--- config.mk ---
export PLATFORM = asap7
export DESIGN_NAME = regfile_wb_buffer
export DESIGN_NICKNAME = d
export VERILOG_FILES = /design/src/rtl/regfile_wb_buffer.sv
export SDC_FILE = /design/constraint.sdc
export NUM_CORES = 1
export LEC_CHECK = 0
export BUFFER_PORTS_ARGS = -buffer_cell BUFx2_ASAP7_75t_R
export CORE_ASPECT_RATIO = 0.75
export CORE_UTILIZATION = 61
export CORNER = WC
export DETAILED_ROUTE_END_ITERATION = 8
export PLACE_DENSITY_LB_ADDON = 0.3
export SETUP_SLACK_MARGIN = 50.0
export SYNTH_ARGS = -nofsm -noshare
export SYNTH_HDL_FRONTEND = slang
export SYNTH_SLANG_ARGS = --single-unit
export TNS_END_PERCENT = 20
--- constraint.sdc ---
# times in ps, capacitances in fF
create_clock -name clk -period 1150 [get_ports clk]
set_input_delay 287.5 -clock clk [delete_from_list [all_inputs] [get_ports clk]]
set_output_delay 287.5 -clock clk [all_outputs]
set_load 1 [all_outputs]
--- src/rtl/regfile_wb_buffer.sv ---
// Writeback buffer in front of the regfile write port: queues (rd, data) results, drains them
// in order one per cycle, and forwards the youngest pending value for two read addresses.
module regfile_wb_buffer #(
    parameter int ADDRESS_WIDTH = 5,
    parameter int DATA_WIDTH    = 32,
    parameter int DEPTH         = 4
) (
    input  logic                       clk,
    input  logic                       rst_n,
    input  logic                       wb_valid_i,
    output logic                       wb_ready_o,
    input  logic [ADDRESS_WIDTH-1:0]   wb_rd_i,
    input  logic [DATA_WIDTH-1:0]      wb_data_i,
    input  logic                       drain_en_i,
    output logic                       WE3_o,
    output logic [ADDRESS_WIDTH-1:0]   AD3_o,
    output logic [DATA_WIDTH-1:0]      WD3_o,
    input  logic [ADDRESS_WIDTH-1:0]   AD1_i,
    input  logic [ADDRESS_WIDTH-1:0]   AD2_i,
    output logic                       fwd1_hit_o,
    output logic [DATA_WIDTH-1:0]      fwd1_data_o,
    output logic                       fwd2_hit_o,
    output logic [DATA_WIDTH-1:0]      fwd2_data_o,
    output logic [$clog2(DEPTH):0]     count_o,
    output logic                       full_o,
    output logic                       empty_o
);

    localparam int PW = $clog2(DEPTH);
    localparam int CW = PW + 1;

    logic [PW-1:0]            head_q, head_d;
    logic [PW-1:0]            tail_q, tail_d;
    logic [CW-1:0]            count_q, count_d;
    logic [ADDRESS_WIDTH-1:0] rd_mem_q   [DEPTH];
    logic [ADDRESS_WIDTH-1:0] rd_mem_d   [DEPTH];
    logic [DATA_WIDTH-1:0]    data_mem_q [DEPTH];
    logic [DATA_WIDTH-1:0]    data_mem_d [DEPTH];

    logic push;
    logic pop;

    assign full_o     = (count_q == CW'(DEPTH));
    assign empty_o    = (count_q == '0);
    assign wb_ready_o = !full_o;
    assign count_o    = count_q;

    // Writes to x0 complete the handshake but are dropped here.
    assign push  = wb_valid_i && !full_o && (wb_rd_i != '0);
    assign pop   = !empty_o && drain_en_i;
    assign WE3_o = pop;
    assign AD3_o = empty_o ? '0 : rd_mem_q[head_q];
    assign WD3_o = empty_o ? '0 : data_mem_q[head_q];

    always_comb begin
        head_d     = head_q;
        tail_d     = tail_q;
        count_d    = count_q;
        rd_mem_d   = rd_mem_q;
        data_mem_d = data_mem_q;
        if (push) begin
            rd_mem_d[tail_q]   = wb_rd_i;
            data_mem_d[tail_q] = wb_data_i;
            tail_d             = tail_q + PW'(1);
        end
        if (pop) begin
            head_d = head_q + PW'(1);
        end
        case ({push, pop})
            2'b10:   count_d = count_q + CW'(1);
            2'b01:   count_d = count_q - CW'(1);
            default: count_d = count_q;
        endcase
    end

    // Walk from oldest to youngest so the last match wins.
    always_comb begin
        fwd1_hit_o  = 1'b0;
        fwd1_data_o = '0;
        fwd2_hit_o  = 1'b0;
        fwd2_data_o = '0;
        for (int i = 0; i < DEPTH; i++) begin
            if (CW'(i) < count_q) begin
                if ((AD1_i != '0) && (rd_mem_q[head_q + PW'(i)] == AD1_i)) begin
                    fwd1_hit_o  = 1'b1;
                    fwd1_data_o = data_mem_q[head_q + PW'(i)];
                end
                if ((AD2_i != '0) && (rd_mem_q[head_q + PW'(i)] == AD2_i)) begin
                    fwd2_hit_o  = 1'b1;
                    fwd2_data_o = data_mem_q[head_q + PW'(i)];
                end
            end
        end
    end

    always_ff @(posedge clk or negedge rst_n) begin
        if (!rst_n) begin
            head_q  <= '0;
            tail_q  <= '0;
            count_q <= '0;
        end else begin
            head_q  <= head_d;
            tail_q  <= tail_d;
            count_q <= count_d;
        end
    end

    // Entry storage is never read while unoccupied, so it carries no reset.
    always_ff @(posedge clk) begin
        rd_mem_q   <= rd_mem_d;
        data_mem_q <= data_mem_d;
    end

endmodule

=== Yosys cells after proc, flatten, opt, wreduce, memory -nomap -nowiden ===
Index checks and enable logic that the tools add are counted.

* Word-level logic and storage cells: 127
* Flip-flop bits (word level): 155
* Bits of input ports: 51

* Reductions and logical operators: 19
* Bitwise gates (word level): 5
* Add/subtract/negate cells: 6
* Eq/ne operators: 11
* Multiplexer cells: 65
* Order comparisons: 10

{| class="wikitable"
|+ Operator list
! operator !! count
|-
| $mux W32 || 26
|-
| $bmux W32 S2 || 4
|-
| $bwmux W128 || 1
|-
| $demux W32 S2 || 1
|-
| $mux W5 || 10
|-
| $bmux W5 S2 || 4
|-
| $eq A5 B5 Y1 || 8
|-
| $bwmux W20 || 1
|-
| $mux W1 || 16
|-
| $ge A3 B3 Y1 const B || 5
|-
| $not A2 Y3 || 5
|-
| $reduce_bool A5 Y1 || 3
|-
| $logic_and A1 B1 Y1 || 12
|-
| $demux W5 S2 || 1
|-
| $lt A1 B3 Y1 const A || 2
|-
| $lt A2 B3 Y1 const A || 2
|-
| $pmux W3 S2 || 1
|-
| $add A2 B1 Y2 const B || 2
|-
| $add A2 B2 Y2 const B || 2
|-
| $add A3 B1 Y3 const B || 1
|-
| $eq A3 B3 Y1 const B || 1
|-
| $logic_not A3 Y1 || 1
|-
| $lt A3 B1 Y1 const B || 1
|-
| $sub A3 B1 Y3 const B || 1
|-
| other kinds (4) || 5
|}

=== Depth between registers and ports, before layout ===
Gate-level depths: netlist of the first run.

* Depth after elaboration: 14
* Depth in mapped cells: 11

=== Worst setup path before layout of the first run ===
Ideal clock, no wire load.

* Path type: input to output
* Start point: input AD1_i[1]
* End point: output fwd1_data_o[10]
* Setup slack: 137.2 ps
* Data required time: 862.5 ps
* Cell stages on the path: 10
* Arrival time: 725.3 ps
* Path through: BUFx2 -> OR5x1 -> OAI21x1 -> AOI221x1 -> OA21x2 -> AND5x1 -> BUFx2 -> AND2x2 -> OR3x1 -> AO22x2

* Longest elaborated chain between the ends: 10
* Elaborated cells between the ends (all ways): 17
* Those cells by class: 4 x eq/ne; 8 x mux; 5 x reduce/logical

{| class="wikitable"
|+ Ends and longest elaborated chain
! element !! line !! text
|-
| start: declaration || 18 || <nowiki>input logic [ADDRESS_WIDTH-1:0] AD1_i,</nowiki>
|-
| $eq A5 B5 Y1 / $reduce_bool A5 Y1 (equally long branches) || 84 || <nowiki>if ((AD1_i != '0) && (rd_mem_q[head_q + PW'(i)] == AD1_i)) begin</nowiki>
|-
| $logic_and A1 B1 Y1 || 84 ||
|-
| $mux W32 || 84 ||
|-
| $mux W32 || 83 || <nowiki>if (CW'(i) < count_q) begin</nowiki>
|-
| $mux W32 || 84 ||
|-
| $mux W32 || 83 ||
|-
| $mux W32 || 84 ||
|-
| $mux W32 || 83 ||
|-
| $mux W32 || 84 ||
|-
| $mux W32 (*) || 83 ||
|-
| end: declaration || 21 || <nowiki>output logic [DATA_WIDTH-1:0] fwd1_data_o,</nowiki>
|}

Every way passes the cells marked *; elsewhere a longest branch is shown, timed or not.

=== Final worst setup path of the first run ===
* Start point: input AD1_i[1]
* End point: output fwd1_data_o[1]

Same word-level chain as after synthesis.

==> results of run 1 <==
-- metrics by stage --
step,utilization,worst slack (ps),hold WS [ps]
2_1_floorplan,-,137.2,103.4
3_3_place_gp,0.6226,73.35,106.6
3_5_place_dp,0.6226,69.03,106.2
4_1_cts,0.6486,49.03,107.5
5_1_grt,0.6520,43.32,109.3
6_report,0.6520,58.44,107.2
-- layer usage --
| metal | up-vias | share of wire |
|---|---|---|
| M7 | - | 0 |
| M6 | 0 | 0.0015 |
| M5 | 9 | 0.020 |
| M4 | 172 | 0.23 |
| M3 | 1684 | 0.36 |
| M2 | 8866 | 0.39 |
| M1 | 6227 | - |
-- worst register-to-register path, stage by stage, from the launching register on --
cell and delay (ps):
DFFASRHQNx1 137, INVx2 58, OR3x1 45, AND3x1 82, AND3x1 52, BUFx5 101, NOR2x1 101, AO21x1 42
-- report_power, final --
part           switching [µW]  internal (µW)  leakage [µW]  total (µW)
registers                65.8            246         0.465         313
clock network            50.9           90.2         0.138         141
logic                     541            511          2.08        1050
total                     657            848          2.68        1510
-- cells in the mapped netlist --
master,count
OA21x2,137
OR4x2,1
NOR2x1,158
OR2x2,3
NAND2x2,2
AND4x1,34
BUFx2,173
AO22x1,2
AND5x1,1
AND5x2,1
BUFx3,25
OA31x2,62
AND3x1,73
TIEHIx1,1
XOR2x2,9
NAND2x1,147
OR4x1,36
OR3x1,41
AO221x1,1
XNOR2x1,3
DFFHQNx1,148
NAND3x1,1
XNOR2x2,42
INVx2,3
NOR3x2,1
AO32x1,1
AOI21x1,11
INVx1,88
BUFx12f,3
AND2x2,78
OAI21x1,4
AO21x2,1
DFFASRHQNx1,7
AO21x1,266
OR5x1,3
NOR3x1,1
AO22x2,30
BUFx6f,8
OA211x2,151
AOI221x1,2
-- logic make-up (layout without fill, tap and decap cells) --
family                    after synthesis  in the layout  share of synthesized area
AOI/OAI and AO/OA                     668            668                     0.3713
xor gates and xnor gates               54             54                    0.04276
buffers and inverters                 300            336                     0.1021
DFF                                   155            155                     0.2250
other                                   1              7                  0.0002149
and+or+nand+nor                       581            581                     0.2587
-- worst max path at each step --
stage,cells past startpoint,start,end
6_report,11,AD1_i[1],fwd1_data_o[1]
5_1_grt,12,head_q[1],fwd1_data_o[1]
4_1_cts,11,head_q[1],fwd2_data_o[12]
3_5_place_dp,11,AD1_i[1],fwd1_data_o[1]
3_3_place_gp,11,AD1_i[1],fwd1_data_o[29]
2_1_floorplan,10,AD1_i[1],fwd1_data_o[10]
-- registers in the layout, indices dropped and copies added (netlist names) --
name,flops
count_o,3
data_mem_q,128
head_q,2
rd_mem_q,20
tail_q,2
-- cell usage in the layout (no fill, tap or decap), drive strengths merged, types with 2 or more instances in the layout --
cell,count
NAND2,149
XNOR2,45
AOI21,11
OR3,41
OR5,3
OR2,3
AND4,34
OAI21,4
AND3,73
CKINVDC,2
AND2,78
NOR3,2
DFFASRHQN,7
AO22,32
OA211,151
NOR2,158
OR4,37
BUF,239
AND5,2
INV,95
OA21,137
AO21,267
AOI221,2
OA31,62
DFFHQN,148
TIEHI,7
XOR2,9
-- area by class of cell --
class	count	area, µm²	share of cell area
multi-input combinational	1303	137.0	0.6371
sequential	155	45.81	0.2130
timing repair buffer	213	17.34	0.08062
clock buffer	26	6.051	0.02814
inverter	91	4.359	0.02027
tap	116	3.383	0.01573
clock inverter	6	0.7873	0.003661
tie	7	0.3062	0.001424
-- repair_timing --
action,4_1_cts,5_1_grt
resized for setup,19,29
setup buffers,9,8
endpoints found under the setup margin,65,65
pin swaps,2,1
cloned,3,0
==> impl_metrics.yaml, run 1 <==
worst_hold_path:
  min_from: "data_mem_q[7]"
  hold_path.class: "register to register"
  hold_depth: 2
  hold_end: "data_mem_q[7]"
pwr:
  power_leakage_uw: 2.684
  irDropWorstVdd_uv: 2671
  pwr_density_cell_nw_per_um2: 7013
  power_uw: 1508
yosys:
  synthCells: 1759
  avgSynthCellArea_um2: 0.1157
  synth.distinct_cells: 40
  synth_top_area_cell: "DFFHQNx1"
  synth-seq-area-share: 0.2250
  yosys_warnings: 1
  synth_area_leaders: "DFFHQNx1 (21%), AO21x1 (11%), OA211x2 (8.7%)"
  synth_top_cell_area_share: 0.2120
  syn_area_um2: 203.6
  ys_ff_latch: 155
route:
  m3_length_um: 1945
  firstDrtPassIters: 4
  num_vias: 16960
  viasPerCell: 8.846
  m2_length_um: 2070
  drt-total-wl_um: 5341
  drt-wirelength-per-cell_um: 2.786
  drc: 0
  ant_nets: 0
  first_iter_violations: 485
  wl_m4_um: 1211
global_route:
  overflow: 0
  m3_usage: 0.2121
  grt_pass1_vias: 13850
  gr-usage-m2: 0.4188
  grt_max_degree: 126
  track_usage: 0.1492
  grtUsagem4: 0.09232
  grt-busiest-layer: "M2"
  grt_first_pass_wirelength_um: 7810
layout:
  n_fill_cell: 1776
  design_area_um2: 215.0
  drive_gt1_frac: 0.4264
  synthToLayoutAreaGrowth_pct: 5.629
  final_cells: 1917
  nNetsFinal: 1839
  antennaDiodeCount: 0
floorplanning:
  start_util: 0.6173
  ioPinCount: 161
  die_h_um: 17.82
  die-area_um2: 411.6
  dieWidth_um: 23.09
  core_area_um2: 329.8
  row_count: 58
flow_run:
  drv_cap: 0
placed_design:
  portBuffers: 160
  post-place-cells: 1865
  place_congestion: 0.6400
  dpl.hpwl_um: 3845
  dpl-instance-area_um2: 205.3
clock_network:
  clock_sinks: 155
  clk_latency_ps: 126
  cts_max_level: 4
  cts_buffer_depth: 2
  cts_buffers: 17
  tritoncts: "built"
  clkTransAtPathRegs_ps: 24
  cts-hold-fix-buffers: 0
  root_buffer: "BUFx4"
timing:
  fmax_mhz: 916.1
  tightest_slew_ps: 282.6
  setup-tns-final_ps: 0
  hold_viol: 0
  finalMaxSlewViolations: 0
  skew_ps: 7.734
  fin_crit_sh: 0.9492
  rsz0062_at_grt: "yes"
  setup_viol: 0
  maxSlewHeadroom: 0.1168
  min_period_ps: 1092
critical_path:
  crit_buf_inv: 3
  critPathKind: "input pin to output pin"
  end_kind: "output pin"
  cp_common_cell: "BUFx2"
  start_kind: "input pin"
  cp_slowest_cell: "OR5x1"
  worst_path_dominant_cell_family: "simple AND/OR/NAND/NOR gates"
  reg2reg_setup_slack_ps: 523
  timing.rr.end: "data_mem_q[2]"
  reg2reg_depth: 7
  cpPeakStageDelay_ps: 100
  cp_cell_sequence: "BUFx2, OR5x1, OAI21x1, AOI221x1, OA21x2, AND5x1, BUFx3, AND2x2, OR3x1, AO22x1, BUFx2"
  r2r-start: "count_o[1]"
  path_max_fanout: 33
  worstPathRequired_ps: 863
  crit_arrival_ps: 804
run_status:
  status: "complete, no violations"
Note: power is estimated with default switching activity, not from simulation.
==> inputs of run 2 (changes only) <==
--- a/config.mk
+++ b/config.mk
@@ -5,13 +5,16 @@
 export SDC_FILE = /design/constraint.sdc
 export NUM_CORES = 1
 export LEC_CHECK = 0
+export ABC_AREA = 1
 export BUFFER_PORTS_ARGS = -buffer_cell BUFx2_ASAP7_75t_R
+export CAP_MARGIN = 20
 export CORE_ASPECT_RATIO = 0.75
 export CORE_UTILIZATION = 61
 export CORNER = WC
 export DETAILED_ROUTE_END_ITERATION = 8
 export PLACE_DENSITY_LB_ADDON = 0.3
 export SETUP_SLACK_MARGIN = 50.0
+export SKIP_CTS_REPAIR_TIMING = 1
 export SYNTH_ARGS = -nofsm -noshare
 export SYNTH_HDL_FRONTEND = slang
 export SYNTH_SLANG_ARGS = --single-unit
==> impl_metrics.yaml, run 2 <==
yosys:
  synth_top_cell_area_share: 0.1905
  postSynth.asyncResetShare: 0.04516
  synth-simple-area-share: 0.3636
  synth.distinct_cells: 34
  ys_ff_latch: 155
  synth_top_area_cell: "DFFHQNx1"
  synth_most_common_cell: "AO21x1"
  syn_area_um2: 226.5
  synth-seq-area-share: 0.2023
  synthTopCellsByCount: "AO21x1 (352), NOR2x1 (281), AND2x2 (246), NAND2x1 (243), OAI21x1 (177)"
  synthXorXnorAreaFrac: 0.007146
  synth_flop_cell: "DFFHQNx1"
  synthCells: 2066
  yosys_warnings: 1
  synth-compound-area-share: 0.3239
  synth_area_leaders: "DFFHQNx1 (19%), AO21x1 (14%), NOR2x1 (11%)"
  avgSynthCellArea_um2: 0.1096
  synth_adder_area_share: 0
  synth_comb_area_leader: "simple AND/OR/NAND/NOR gates"
timing:
  maxSlewHeadroom: 0.1448
  finalMaxSlewViolations: 0
  hold_viol: 0
  setup_viol: 0
  rsz0062_at_grt: "yes"
  tightest_slew_ps: 273.7
  skew_ps: 8.659
  fin_crit_sh: 0.9471
  min_period_ps: 1089
  fmax_mhz: 918.1
critical_path:
  critPathKind: "input pin to output pin"
  end_kind: "output pin"
  worstPathRequired_ps: 863
  cpPeakStageDelay_ps: 70
  path_max_fanout: 8
  crit_buf_inv: 5
  worst_path_dominant_cell_family: "buffers and inverters"
  cp_slowest_cell: "BUFx2"
  cp_cell_sequence: "BUFx2, INVx1, AND3x1, NAND2x1, NAND2x1, AOI21x1, NAND2x2, INVx1, NAND2x2, BUFx2, OAI21x1, OAI21x1, NAND2x1, BUFx2"
  start_kind: "input pin"
  crit_arrival_ps: 802
global_route:
  grt_max_degree: 121
  grt_first_pass_wirelength_um: 8662
  track_usage: 0.1520
  overflow: 0
  grt_pass1_vias: 15370
layout:
  layout_commonest_cell: "AO21x1"
  synthToLayoutAreaGrowth_pct: 5.807
  n_fill_cell: 1958
  largest_reg_flops: 128
  drive_gt1_frac: 0.2530
  mostFrequentLayoutCells: "AO21x1 (352), NOR2x1 (281), AND2x2 (246), NAND2x1 (243), BUFx2 (189)"
  fin_util: 0.6556
  antennaDiodeCount: 0
  top_register: "data_mem_q"
  nNetsFinal: 2172
flow_run:
  drv_cap: 0
floorplanning:
  row_count: 61
  core_area_um2: 365.5
  start_util: 0.6196
  dieWidth_um: 24.25
  die_h_um: 18.69
  ioPinCount: 161
  die-area_um2: 453.1
clock_network:
  root_buffer: "BUFx8"
  clock_sinks: 155
  cts_buffers: 17
  cts_buffer_depth: 2
  tritoncts: "built"
  clkTransAtPathRegs_ps: 21
  cts_max_level: 4
  clk_latency_ps: 113
worst_hold_path:
  hold_path.class: "register to register"
route:
  num_vias: 18120
  drt-total-wl_um: 5839
  drt-wirelength-per-cell_um: 2.588
  viasPerCell: 8.033
  drc: 0
  ant_nets: 0
  first_iter_violations: 345
  firstDrtPassIters: 4
run_status:
  status: "complete, no violations"
placed_design:
  portBuffers: 160
  place_congestion: 0.6384
  dpl.hpwl_um: 4417
run 2: per-stage QoR:
step | TNS (ps) | hold slack (ps) | cell area (µm²) | instances | worst slack [ps]
after floorplan | 0 | 105.1 | 226.7 | 2072 | 172.0
after global placement | 0 | 109.6 | 228.5 | 2199 | 67.15
after detailed placement | 0 | 109.7 | 228.5 | 2199 | 53.04
after CTS | -1492 | 110.7 | 237.2 | 2231 | -31.84
after global routing | 0 | 112.9 | 239.6 | 2256 | 43.86
final | 0 | 110.4 | 239.6 | 2256 | 60.80
run 2: cell families (layout without fill, tap and decap cells):
kind of cell | after synthesis | after routing
other | 1 | 7
xor gates and xnor gates | 10 | 11
DFF | 155 | 155
and+or+nand+nor | 885 | 885
buffers and inverters | 314 | 375
AOI/OAI and AO/OA | 701 | 701
run 2: layout make-up:
| class | instances | area (µm²) | area share |
|---|---|---|---|
| Clock buffer | 19 | 5.628 | 0.02349 |
| Clock inverter | 13 | 3.062 | 0.01278 |
| Inverter | 118 | 5.599 | 0.02336 |
| Multi-Input combinational cell | 1597 | 157.5 | 0.6572 |
| Sequential cell | 155 | 45.81 | 0.1912 |
| Tap cell | 122 | 3.558 | 0.01485 |
| Tie cell | 7 | 0.3062 | 0.001278 |
| Timing Repair Buffer | 224 | 18.11 | 0.07557 |
| Timing Repair inverter | 1 | 0.08748 | 0.0003651 |
run 2: per-layer routing:
layer  routed length, µm  GRT usage
M2                  2278     0.4121
M3                  2225     0.2373
M4                  1225    0.08415
M5                   101    0.02032
M6                     8          0
M7                     0          0
run 2: path summary, 6_finish.rpt:
| path | start | end | slack (ps) | cells after the start |
|---|---|---|---|---|
| setup / recovery | AD1_i[1] | fwd1_data_o[9] | 61 | 14 |
| min in group asynchronous | rst_n | tail_q[0] | 171 | 1 |
| hold reg to reg | data_mem_q[38] | data_mem_q[38] | 110 | 2 |
| max in group asynchronous | rst_n | head_q[0] | 951 | 1 |
| setup reg to reg | count_o[2] | data_mem_q[79] | 523 | 10 |
| hold / removal | data_mem_q[38] | data_mem_q[38] | 110 | 2 |
run 2: tightest hold or removal path, stage by stage, from the launching register on:
cell,delay (ps)
DFFHQNx1,81
NOR2x1,22
AO21x1,28
Power of run 2 is left out: the tool's default activity adds up to more than one toggle a clock period on the data nets, which glitch-free logic cannot reach.
==> inputs of run 3 (changes only) <==
--- a/config.mk
+++ b/config.mk
@@ -6,12 +6,12 @@
 export NUM_CORES = 1
 export LEC_CHECK = 0
 export ABC_AREA = 1
-export BUFFER_PORTS_ARGS = -buffer_cell BUFx2_ASAP7_75t_R
 export CAP_MARGIN = 20
 export CORE_ASPECT_RATIO = 0.75
-export CORE_UTILIZATION = 61
+export CORE_UTILIZATION = 64
 export CORNER = WC
 export DETAILED_ROUTE_END_ITERATION = 8
+export DONT_BUFFER_PORTS = 1
 export PLACE_DENSITY_LB_ADDON = 0.3
 export SETUP_SLACK_MARGIN = 50.0
 export SKIP_CTS_REPAIR_TIMING = 1
==> impl_metrics.yaml, run 3 (same netlist as run 2, synthesis figures left out) <==
run_status:
  status: "complete, no violations"
critical_path:
  crit_arrival_ps: 787
  cp-startpoint: "head_q[0]"
  worstPathRequired_ps: 863
  reg2reg_setup_slack_ps: 487
  cp_common_cell: "NAND2x1"
  r2r-start: "count_o[2]"
  timing.rr.end: "data_mem_q[17]"
  crit_buf_inv: 3
  cp_cell_sequence: "BUFx6f, BUFx12f, NAND2x1, NAND2x1, NOR2x1, NOR2x1, AO21x1, NOR2x2, BUFx3, AOI211x1, OAI21x1, NAND2x1"
  path_max_fanout: 110
  worst_path_dominant_cell_family: "simple AND/OR/NAND/NOR gates"
  reg2reg_depth: 10
  start_kind: "register"
  cp_slowest_cell: "BUFx3"
  cp.depth: 12
  cpPeakStageDelay_ps: 94
  endpoint: "fwd1_data_o[29]"
  critPathKind: "register to output pin"
  end_kind: "output pin"
timing:
  skew_ps: 9.893
  fmax_mhz: 930.7
  hold_viol: 0
  finalMaxSlewViolations: 0
  fin_ws_ps: 75.53
  setup-tns-final_ps: 0
  whs_ps: 111.4
  rsz0062_at_grt: "no"
  tightest_slew_ps: 251.8
  min_period_ps: 1074
  setup_viol: 0
  maxSlewHeadroom: 0.2132
  fin_crit_sh: 0.9343
clock_network:
  cts_buffers: 17
  cts_max_level: 4
  cts_buffer_depth: 2
  clk_latency_ps: 114
  root_buffer: "BUFx8"
  tritoncts: "built"
  clock_sinks: 155
  clkTransAtPathRegs_ps: 20
route:
  drt-wirelength-per-cell_um: 2.752
  first_iter_violations: 458
  ant_nets: 0
  firstDrtPassIters: 4
  viasPerCell: 8.289
  drc: 0
  num_vias: 17150
  drt-total-wl_um: 5694
global_route:
  grt_pass1_vias: 14640
  grt_max_degree: 111
  overflow: 0
  track_usage: 0.1539
  grt_first_pass_wirelength_um: 8440
placed_design:
  dp_slack_ps: 95.77
  place_congestion: 0.6125
  portBuffers: 0
  dpl.hpwl_um: 4332
layout:
  largest_reg_flops: 128
  antennaDiodeCount: 0
  synthToLayoutAreaGrowth_pct: -0.4702
  layout_commonest_cell: "AO21x1"
  nNetsFinal: 1987
  drive_gt1_frac: 0.1827
  mostFrequentLayoutCells: "AO21x1 (352), NOR2x1 (281), AND2x2 (246), NAND2x1 (243), OAI21x1 (177)"
  n_fill_cell: 1861
  top_register: "data_mem_q"
floorplanning:
  row_count: 60
  dieWidth_um: 23.72
  core_area_um2: 350.8
  ioPinCount: 161
  start_util: 0.6456
  die-area_um2: 433.9
  die_h_um: 18.29
worst_hold_path:
  hold_path.class: "register to register"
flow_run:
  drv_cap: 0
[run 3: cell types whose count changed in the layout (fill, tap and decap cells not counted), sizes merged]
cell / delta
XOR2: +1
BUF: -184
CKINVDC: -3
INV: +1
[run 3: area by class of cell]
type	count	area, µm²	share of cell area
Clock buffer	20	6.065	0.02691
Clock inverter	12	2.377	0.01054
Inverter	118	5.380	0.02387
Multi-Input combinational cell	1598	157.8	0.6999
Sequential cell	155	45.81	0.2032
Tap cell	120	3.499	0.01552
Tie cell	7	0.3062	0.001358
Timing Repair Buffer	39	4.214	0.01869
[run 3: through the flow]
stage,util,cell area (µm²),std cells
after floorplan,-,226.7,2072
after global placement,0.6161,216.1,2033
after detailed placement,0.6161,216.1,2033
after CTS,0.6402,224.6,2065
after global routing,0.6426,225.4,2069
final,0.6426,225.4,2069
[run 3: metal layers]
layer	up-vias	GRT usage	routed length (µm)
M3	1479	0.2355	2162
M2	9020	0.4068	2166
M6	0	0.001706	12
M4	174	0.1002	1219
M5	10	0.02551	134
M7	-	0	0
M1	6466	-	-
[run 3: worst min-delay path, cell delays in order, from the launching register on]
cell and delay (ps):
DFFHQNx1 81, NOR2x1 22, AO21x1 28
[run 3: how the worst min path moves through the flow]
| stage | from | endpoint | cells after the start |
|---|---|---|---|
| final | data_mem_q[26] | data_mem_q[26] | 2 |
| after floorplan | data_mem_q[0] | data_mem_q[0] | 2 |
| after detailed placement | data_mem_q[12] | data_mem_q[12] | 2 |
| after CTS | data_mem_q[12] | data_mem_q[12] | 2 |
| after global routing | data_mem_q[123] | data_mem_q[123] | 2 |
| after global placement | data_mem_q[68] | data_mem_q[68] | 2 |
Power of run 3 is left out for the same reason.
